`config.mk`:
```
export PLATFORM = ihp-sg13g2
export DESIGN_NAME = mem_arbiter
export DESIGN_NICKNAME = d
export VERILOG_FILES = /design/src/rtl/mem_arbiter.sv
export SDC_FILE = /design/constraint.sdc
export NUM_CORES = 1
export LEC_CHECK = 0
export BUFFER_PORTS_ARGS = -buffer_cell sg13g2_buf_1
export CORE_MARGIN = 24
export CORE_UTILIZATION = 44
export CTS_BUF_LIST = sg13g2_buf_8
export CTS_CLUSTER_SIZE = 4
export DETAILED_ROUTE_END_ITERATION = 8
export GPL_TIMING_DRIVEN = 1
export PLACE_DENSITY = 0.86
export SLEW_MARGIN = 0
export SYNTH_ARGS = -nofsm -noshare
export SYNTH_HDL_FRONTEND = slang
export SYNTH_SLANG_ARGS = --single-unit
```
`constraint.sdc`:
```
create_clock -name clk -period 2.92 [get_ports clk]
set_input_delay 0.876 -clock clk [delete_from_list [all_inputs] [get_ports clk]]
set_output_delay 0.876 -clock clk [all_outputs]
set_load 0.005 [all_outputs]
```
`src/rtl/mem_arbiter.sv`:
```
// Two-requester (instruction fetch / data) arbiter for a single shared memory port.
// Round-robin grant, one outstanding access, per-access wait-counter timeout.
module mem_arbiter #(
    parameter int TIMEOUT = 64
) (
    input  logic        clk,
    input  logic        rst,
    input  logic        i_rd,
    input  logic [15:0] i_addr,
    input  logic        d_rd,
    input  logic        d_wr,
    input  logic [15:0] d_addr,
    input  logic [15:0] d_wdata,
    output logic [15:0] i_rdata,
    output logic [15:0] d_rdata,
    output logic        i_done,
    output logic        d_done,
    output logic        i_stall,
    output logic        d_stall,
    output logic        i_err,
    output logic        d_err,
    output logic [15:0] mem_addr,
    output logic [15:0] mem_wdata,
    output logic        mem_rd,
    output logic        mem_wr,
    input  logic [15:0] mem_rdata,
    input  logic        mem_done,
    input  logic        mem_stall,
    input  logic        mem_err
);

    typedef enum logic [1:0] {
        IDLE   = 2'd0,
        BUSY_I = 2'd1,
        BUSY_D = 2'd2
    } state_t;

    localparam logic [7:0] TMO_LAST = 8'(TIMEOUT - 1);

    state_t      state_q, state_d;
    logic        last_d_q, last_d_d;
    logic [7:0]  cnt_q, cnt_d;
    logic [15:0] addr_q, addr_d;
    logic [15:0] wdata_q, wdata_d;
    logic        wr_q, wr_d;

    logic i_req, d_req, grant_d, busy, timeout, finish, own_i, own_d;

    always_comb begin
        i_req   = i_rd;
        d_req   = d_rd | d_wr;
        // On a tie the requester that did not win last time gets the port.
        grant_d = d_req & (~i_req | ~last_d_q);
        busy    = (state_q != IDLE);
        own_i   = (state_q == BUSY_I);
        own_d   = (state_q == BUSY_D);
        timeout = busy & ~mem_done & (cnt_q == TMO_LAST);
        finish  = busy & (mem_done | timeout);
    end

    always_comb begin
        state_d  = state_q;
        last_d_d = last_d_q;
        cnt_d    = cnt_q;
        addr_d   = addr_q;
        wdata_d  = wdata_q;
        wr_d     = wr_q;
        case (state_q)
            IDLE: begin
                if (i_req | d_req) begin
                    cnt_d = 8'd0;
                    if (grant_d) begin
                        state_d  = BUSY_D;
                        last_d_d = 1'b1;
                        addr_d   = d_addr;
                        wdata_d  = d_wdata;
                        wr_d     = d_wr;
                    end else begin
                        state_d  = BUSY_I;
                        last_d_d = 1'b0;
                        addr_d   = i_addr;
                        wdata_d  = 16'd0;
                        wr_d     = 1'b0;
                    end
                end
            end
            BUSY_I, BUSY_D: begin
                // Done cycle always returns to IDLE, so a new grant is at least two cycles away.
                if (finish) begin
                    state_d = IDLE;
                end else begin
                    cnt_d = cnt_q + 8'd1;
                end
            end
            default: state_d = IDLE;
        endcase
    end

    always_ff @(posedge clk or posedge rst) begin
        if (rst) begin
            state_q  <= IDLE;
            last_d_q <= 1'b0;
            cnt_q    <= 8'd0;
            addr_q   <= 16'd0;
            wdata_q  <= 16'd0;
            wr_q     <= 1'b0;
        end else begin
            state_q  <= state_d;
            last_d_q <= last_d_d;
            cnt_q    <= cnt_d;
            addr_q   <= addr_d;
            wdata_q  <= wdata_d;
            wr_q     <= wr_d;
        end
    end

    // Outputs are forced low during reset; stall would otherwise follow the raw requests.
    always_comb begin
        i_rdata   = 16'd0;
        d_rdata   = 16'd0;
        i_done    = 1'b0;
        d_done    = 1'b0;
        i_stall   = 1'b0;
        d_stall   = 1'b0;
        i_err     = 1'b0;
        d_err     = 1'b0;
        mem_addr  = 16'd0;
        mem_wdata = 16'd0;
        mem_rd    = 1'b0;
        mem_wr    = 1'b0;
        if (!rst) begin
            mem_rd    = busy & ~wr_q;
            mem_wr    = busy & wr_q;
            mem_addr  = busy ? addr_q : 16'd0;
            mem_wdata = busy ? wdata_q : 16'd0;
            i_done    = own_i & finish;
            d_done    = own_d & finish;
            i_err     = own_i & (mem_err | timeout);
            d_err     = own_d & (mem_err | timeout);
            i_rdata   = (own_i & mem_done) ? mem_rdata : 16'd0;
            d_rdata   = (own_d & mem_done) ? mem_rdata : 16'd0;
            i_stall   = i_rd & ~i_done;
            d_stall   = (d_rd | d_wr) & ~d_done;
        end
    end

    logic unused_mem_stall;
    assign unused_mem_stall = mem_stall;

endmodule
```
==> results.cfg, run 1 <==
[cells_and_area]
final_nets = 530
multi_input_area_mm2 = 0.00232
antenna_cells = 0
fillerInstances = 549
fin_util_pct = 59.0
drive_gt1_share_pct = 3.04
syn_to_final_growth_pct = 26.1
regArea_mm2 = 0.00216

[power]
p_comb_share_pct = 32.5
p_clk_share_pct = 15.3
p_per_area_mw_per_mm2 = 416
swShare_pct = 26.6
p_sw_uw = 665
seqPwrFrac_pct = 52.2
p_int_uw = 1840
p_leak_uw = 0.294
ir_worst_vdd_mv = 4.91

[clock_tree]
tritoncts = built
post-cts-setup-buffer-count = 0
clock_latency_ps = 170
cts_resized = 0
cts_made_buffers = 9
cts_buffer_depth = 2
cts_root_buffer = buf_8
clk_pin_slew_worst_paths_ps = 30
ctsHoldBuffers = 0
h-tree-depth = 3
clock_sinks = 44

[placement]
hpwl_um = 10500
numPortBuffers = 142
place_congestion = 0.613

[critical_path]
cp_data_required_time_ps = 2040
endpoint_kind = primary output
crit_chain = buf_1 -> nor2_1 -> buf_8 -> buf_1 -> and2_1 -> buf_1
critPathKind = input port to primary output
cp-start-kind = input port
rrSetupSlack_ps = 1450
slowest_delay_ps = 240
crit_buf_inv = 4
cp_slowest_cell = nor2_1
critical_path.top_delay_family = buffers and inverters
critPathMaxFanout = 8
cpMostUsedCell = buf_1
worstPathArrival_ps = 1700

[timing]
fin_tns_setup_ps = 0
period_share_pct = 88.2
grt_setup_unrepaired = no
tightest_slew_ps = 298
relSlewSlack_pct = 88.1
clock.fmax_mhz = 388
slew_viol_final = 0
hold_viol_final = 0
clock_skew_ps = 2.39
setup_viol = 0
fin_crit_ps = 2570
drv_fanout = 0

[routing]
viasPerCell = 5.36
via_count = 2466
routedWlPerCell_um = 26.7
ant_nets = 0
drc = 0
totalWireLength_um = 12300
firstDrtPassIters = 4
drt_iter0_markers = 180

[global_routing]
grt_max_degree = 9
grt.busiest_layer = Metal2
use_metal2_pct = 16.6
grt-ovfl-total = 0
grt_pass1_vias = 2621
use_metal3_pct = 12.6
use_metal4_pct = 0
grt_use_total_pct = 7.20
grt_pass1_wl_um = 18600
antenna_found_initial = 0

[logic_synthesis]
syn-instance-count = 295
syn_area_per_cell_um2 = 16.2
synth-main-ff-cell = dfrbpq_1
syn_nets = 367
synth-seq-cells = 44
syn_area_mm2 = 0.00477
ys_seq_area_share_pct = 45.2
yosys.cell_types.count = 29
synth_warnings = 1

[floorplan]
die_y_um = 152
die_w_um = 152
nWellTaps = 0
start_util_pct = 46.8
coreArea_mm2 = 0.0102
ioPinCount = 144
die_area_mm2 = 0.0231
row_count = 26

[min_path]
hold_path_class = register to register

[run]
drv_cap = 0

[status]
status = completed
==> sequential cells by signal, indices dropped and copies added, names as in the netlist <==
register,cells
wr_q,1
last_d_q,1
addr_q,16
wdata_q,16
state_q,2
cnt_q,8
==> metrics by stage <==
| stage | setup WS, ps | area (um^2) | power, uW | cells | hold slack (ps) |
|---|---|---|---|---|---|
| 2_1_floorplan | 277 | 4770 | 1920 | 295 | 290 |
| 3_3_place_gp | 337 | 5780 | 2100 | 447 | 302 |
| 3_5_place_dp | 299 | 5780 | 2130 | 447 | 303 |
| 4_1_cts | 298 | 6020 | 2520 | 460 | 313 |
| 5_1_grt | 239 | 6020 | 2660 | 460 | 325 |
| 6_report | 346 | 6020 | 2500 | 460 | 314 |
==> final cells by class <==
cell class | instances | area share [%]
clock buffer | 9 | 3.53
clock inverter | 4 | 0.362
inverter | 11 | 0.995
multi-input combinational | 223 | 38.6
sequential | 44 | 35.8
timing repair buffer | 169 | 20.7
==> cell usage in the layout, fill, tap and decap left out, drive strengths merged <==
master / synthesis / final
nor2: 44 / 44
o21ai: 8 / 8
xnor2: 1 / 1
a22oi: 5 / 5
and3: 1 / 1
a21oi: 5 / 5
inv: 11 / 15
and4: 1 / 1
buf: 17 / 178
nor4: 2 / 2
nand2b: 3 / 3
mux2: 32 / 32
nor2b: 3 / 3
or3: 2 / 2
and2: 51 / 51
nand3: 6 / 6
nand2: 23 / 23
a221oi: 1 / 1
a21o: 19 / 19
dfrbpq: 44 / 44
or2: 4 / 4
nand4: 3 / 3
nor3: 9 / 9
==> logic make-up (layout without fill, tap and decap cells) <==
family | after synthesis | after routing | synth area share [%]
AND/OR/NAND/NOR | 152 | 152 | 27.3
flip-flops | 44 | 44 | 45.2
AO/OA/AOI/OAI | 38 | 38 | 8.97
multiplexers | 32 | 32 | 12.2
buffers and inverters | 28 | 193 | 6.09
XOR/XNOR | 1 | 1 | 0.304
==> final timing paths <==
path,from,endpoint,depth (start not counted)
hold / removal,addr_q[11],addr_q[11],1
max in group asynchronous,rst,wdata_q[12],6
min in group asynchronous,rst,wr_q,4
setup reg to reg,state_q[0],addr_q[14],5
setup / recovery,rst,mem_addr[7],6
hold reg to reg,addr_q[11],addr_q[11],1
==> power by group through the flow <==
| stage | Clock [uW] | Combinational [uW] | Sequential (uW) |
|---|---|---|---|
| floorplan | 0 | 645 | 1280 |
| global placement | 0 | 797 | 1300 |
| detailed placement | 0 | 821 | 1310 |
| CTS | 389 | 827 | 1310 |
| global route | 417 | 915 | 1330 |
| finish | 382 | 814 | 1310 |
==> cell usage after synthesis, types with 2 or more instances <==
cell type | number | area share, %
and2_1 | 51 | 9.7
dfrbpq_1 | 44 | 45
nor2_1 | 42 | 6.4
mux2_1 | 32 | 12
nand2_1 | 22 | 3.3
a21o_1 | 19 | 5.1
inv_1 | 11 | 1.3
nor3_1 | 8 | 1.5
o21ai_1 | 8 | 1.5
buf_1 | 7 | 1.1
nand3_1 | 6 | 1.1
a21oi_1 | 5 | 0.95
a22oi_1 | 5 | 1.1
buf_8 | 5 | 2.5
or2_1 | 4 | 0.76
buf_4 | 3 | 0.91
nand2b_1 | 3 | 0.57
nand4_1 | 3 | 0.68
nor2b_1 | 3 | 0.57
buf_2 | 2 | 0.38
nor2_2 | 2 | 0.46
nor4_1 | 2 | 0.46
or3_1 | 2 | 0.53
==> metal layers <==
metal   part of all wire, %  routed length, um
Metal4                 0.81                100
Metal3                   51               6260
Metal2                   48               5940
Metal5                    0                  0
Power figures use the tool's default switching activity.
==> inputs of run 2 (changes only) <==
REMOVE_ABC_BUFFERS = 1   (was unset)
==> run 2 against run 1 <==
Effect of this change: core utilization down 0.071 points; via count up 1.4%; clock power about the same; worst setup slack worse by 41 ps; clock-buffer cell count unchanged; clock skew about the same; critical endpoint is now mem_wdata[12].
==> results.cfg, run 2 (same netlist as run 1, synthesis figures left out) <==
[critical_path]
slowest_delay_ps = 360
cp_data_required_time_ps = 2040
cpMostUsedCell = buf_1
critical_path.top_delay_family = simple AND/OR/NAND/NOR gates
rrSetupSlack_ps = 1570
critPathMaxFanout = 8
crit_buf_inv = 3
worstPathArrival_ps = 1740
startpoint = rst
path_depth = 5
crit_chain = buf_1 -> nor2_1 -> buf_1 -> and2_1 -> buf_1
rr_startpoint = last_d_q
timing.rr.end = addr_q[6]
cp-start-kind = input port
cp_slowest_cell = nor2_1
critPathKind = input port to primary output
cp-endpoint = mem_wdata[12]
ff2ff_path_depth = 6
endpoint_kind = primary output

[placement]
numPortBuffers = 142
dp.cells = 448
hpwl_um = 10500
place_congestion = 0.609

[floorplan]
nWellTaps = 0
coreArea_mm2 = 0.0102
ioPinCount = 144
row_count = 26
die_w_um = 152
die_area_mm2 = 0.0231
die_y_um = 152
start_util_pct = 46.8

[routing]
drc = 0
via_count = 2501
ant_nets = 0
drt_iter0_markers = 104
firstDrtPassIters = 4
totalWireLength_um = 12300
viasPerCell = 5.43
routedWlPerCell_um = 26.7

[cells_and_area]
final_nets = 531
antenna_cells = 0
layout_common_cells = buf_1, and2_1, dfrbpq_1
drive_gt1_share_pct = 3.04
final_cell_count_no_fill = 461
reg.largest.list = addr_q x16, wdata_q x16, cnt_q x8
syn_to_final_growth_pct = 26.0
layout_commonest_cell = buf_1

[status]
status = completed

[clock_tree]
cts_made_buffers = 9
clock_sinks = 44
clock_latency_ps = 170
post-cts-setup-buffer-count = 0
cts_root_buffer = buf_8
cts_resized = 0
clk_pin_slew_worst_paths_ps = 30
h-tree-depth = 3
cts_buffer_depth = 2
tritoncts = built
ctsHoldBuffers = 0

[global_routing]
grt_use_total_pct = 7.21
use_metal4_pct = 0.0387
use_metal3_pct = 11.6
grt_pass1_wl_um = 18600
antenna_found_initial = 0
grt_max_degree = 9
use_metal2_pct = 17.9
grt-ovfl-total = 0
grt_pass1_vias = 2628
grt.busiest_layer = Metal2

[timing]
relSlewSlack_pct = 81.6
slew_viol_final = 0
drv_fanout = 0
clock_skew_ps = 2.52
clock.fmax_mhz = 382
setup_viol = 0
period_share_pct = 89.6
fin_tns_setup_ps = 0
grt_setup_unrepaired = no
fin_crit_ps = 2620
tightest_slew_ps = 460
hold_viol_final = 0

[power]
ir_worst_vdd_mv = 7.70
p_leak_uw = 0.291
p_per_area_mw_per_mm2 = 417

[run]
drv_cap = 0

[min_path]
hold_path_class = register to register
-- run 2: cell type report --
cell class / count / area, um^2
Fill cell: 560 / 4180
Multi-Input combinational cell: 223 / 2320
Sequential cell: 44 / 2160
Timing Repair Buffer: 170 / 1240
Clock buffer: 9 / 212
Inverter: 11 / 59.9
Clock inverter: 4 / 21.8
-- run 2: layer usage --
layer / routed length (um) / vias to the layer above / part of all wire, %
Metal1: - / 1349 / -
Metal2: 6490 / 1119 / 53
Metal3: 5710 / 33 / 46
Metal4: 129 / 0 / 1.0
Metal5: 0 / - / 0
-- run 2: report_power, final --
part / switching (uW) / internal, uW / total (uW)
Clock: 152 / 230 / 383
Combinational: 409 / 405 / 814
Sequential: 112 / 1200 / 1310
-- run 2: per-stage QoR --
step	area, um^2	worst slack (ps)	util, %	power, uW	hold slack, ps
after floorplan	4540	95.5	-	1830	290
after global placement	5780	288	56.7	2100	306
after detailed placement	5780	281	56.7	2140	309
after CTS	6010	278	59.0	2530	320
after global routing	6010	168	59.0	2660	325
final	6010	304	59.0	2510	318
-- run 2: worst min path at each step --
stage / startpoint / endpoint / cells after the start
final: addr_q[8] / addr_q[8] / 1
after global routing: addr_q[8] / addr_q[8] / 1
after CTS: addr_q[8] / addr_q[8] / 1
after detailed placement: addr_q[8] / addr_q[8] / 1
after global placement: wr_q / wr_q / 2
after floorplan: wr_q / wr_q / 2
==> inputs of run 3 (changes only) <==
CORE_UTILIZATION = 35   (was 44)
PLACE_DENSITY = 0.72   (was 0.86)
==> run 3 against run 2 <==
Effect of this change: register-to-register slack better by 100 ps; core utilization is 14 points lower; cell area is 0.15% lower; first-iteration DRC count is 0.96% lower; critical path depth is 2 higher; combinational power is 0.5% higher; sequential share of layout area is 0.054 points higher; largest power group unchanged; worst hold slack worse by 2.9 ps; maximum frequency is 2.6% higher; die area is 17% higher; via count is 0.96% higher.
==> results.cfg, run 3 (same netlist as run 1, synthesis figures left out) <==
[status]
status = completed

[global_routing]
use_metal2_pct = 14.9
use_metal4_pct = 0.253
grt.busiest_layer = Metal2
grt_pass1_wl_um = 18200
grt_use_total_pct = 6.11
grt-ovfl-total = 0
grt_pass1_vias = 2645
grt_max_degree = 9
antenna_found_initial = 0
use_metal3_pct = 9.86

[routing]
totalWireLength_um = 12500
viasPerCell = 5.49
drt_iter0_markers = 103
drc = 0
routedWlPerCell_um = 27.2
ant_nets = 0
via_count = 2525
firstDrtPassIters = 4

[critical_path]
ff2ff_path_depth = 4
endpoint_kind = primary output
worstPathArrival_ps = 1670
cp-start-kind = input port
critPathMaxFanout = 8
critPathKind = input port to primary output
cp_data_required_time_ps = 2040

[power]
p_leak_uw = 0.481
p_per_area_mw_per_mm2 = 418
seqPwrFrac_pct = 52.2
p_clk_share_pct = 15.2
p_int_uw = 1830
p_sw_uw = 679
ir_worst_vdd_mv = 3.92
swShare_pct = 27.0
p_comb_share_pct = 32.6

[timing]
drv_fanout = 0
grt_setup_unrepaired = no
fin_crit_ps = 2550
tightest_slew_ps = 277
setup_viol = 0
clock_skew_ps = 2.38
slew_viol_final = 0
hold_viol_final = 0
relSlewSlack_pct = 89.0
fin_tns_setup_ps = 0
clock.fmax_mhz = 392
period_share_pct = 87.3
hold_slack_ps = 315

[clock_tree]
h-tree-depth = 3
ctsHoldBuffers = 0
clock_latency_ps = 170
cts_buffer_depth = 2
cts_made_buffers = 9
cts_root_buffer = buf_8
clk_pin_slew_worst_paths_ps = 30
cts_resized = 0
clock_sinks = 44
tritoncts = built
post-cts-setup-buffer-count = 0

[floorplan]
ioPinCount = 144
die_y_um = 165
die_area_mm2 = 0.0271
row_count = 30
start_util_pct = 36.1
coreArea_mm2 = 0.0132
die_w_um = 165
nWellTaps = 0

[cells_and_area]
drive_gt1_share_pct = 2.83
final_nets = 530
layout_common_cells = buf_1, and2_1, dfrbpq_1
layout_commonest_cell = buf_1
antenna_cells = 0
syn_to_final_growth_pct = 25.8
reg.largest.list = addr_q x16, wdata_q x16, cnt_q x8
final_cell_area_mm2 = 0.00600
fin_util_pct = 45.4

[placement]
numPortBuffers = 142
place_congestion = 0.598
hpwl_um = 10600
placed_area_mm2 = 0.00577

[min_path]
hold_path_class = register to register
holdPathStages = 1

[run]
drv_cap = 0
run 3: cell count changes in the layout (fill, tap and decap cells not counted):
cell,change
buf_2,-1
run 3: power groups by stage:
| stage | clock network [uW] | registers, uW | logic [uW] |
|---|---|---|---|
| after detailed placement | 0 | 1320 | 824 |
| after CTS | 389 | 1310 | 831 |
| after global routing | 415 | 1330 | 915 |
| after global placement | 0 | 1300 | 800 |
| after floorplan | 0 | 1280 | 548 |
| final | 382 | 1310 | 818 |
run 3: final cells by class:
cell class	count	area, um^2
clock buffers	9	212
repair buffers	169	1230
clock inverters	4	21.8
inverters	11	59.9
flip-flops and latches	44	2160
fillers	810	7230
multi-input cells	223	2320
run 3: per-stage QoR:
stage	std cells	setup WS [ps]	power [uW]
floorplan	278	95.5	1830
global placement	447	374	2100
finish	460	370	2510
detailed placement	447	355	2140
CTS	460	356	2530
global route	460	253	2660
run 3: path summary, 6_finish.rpt:
kind                                  from     endpoint  slack, ps
worst max-delay path                   rst  d_rdata[13]        370
worst min-delay path            addr_q[13]   addr_q[13]        320
worst max register to register  state_q[1]    addr_q[3]       1670
worst min register to register  addr_q[13]   addr_q[13]        320
max in group asynchronous              rst   addr_q[15]        850
min in group asynchronous              rst     cnt_q[5]       1390
run 3: per-layer routing:
layer	vias up	wire length (um)
Metal1	1346	-
Metal2	1137	6560
Metal3	42	5730
Metal4	0	235
Metal5	-	0
run 3: worst max-delay path, stage by stage:
cell,delay [ps]
buf_1,60
buf_1,130
inv_1,130
buf_1,190
nand2_1,100
nor2_1,90
buf_1,90
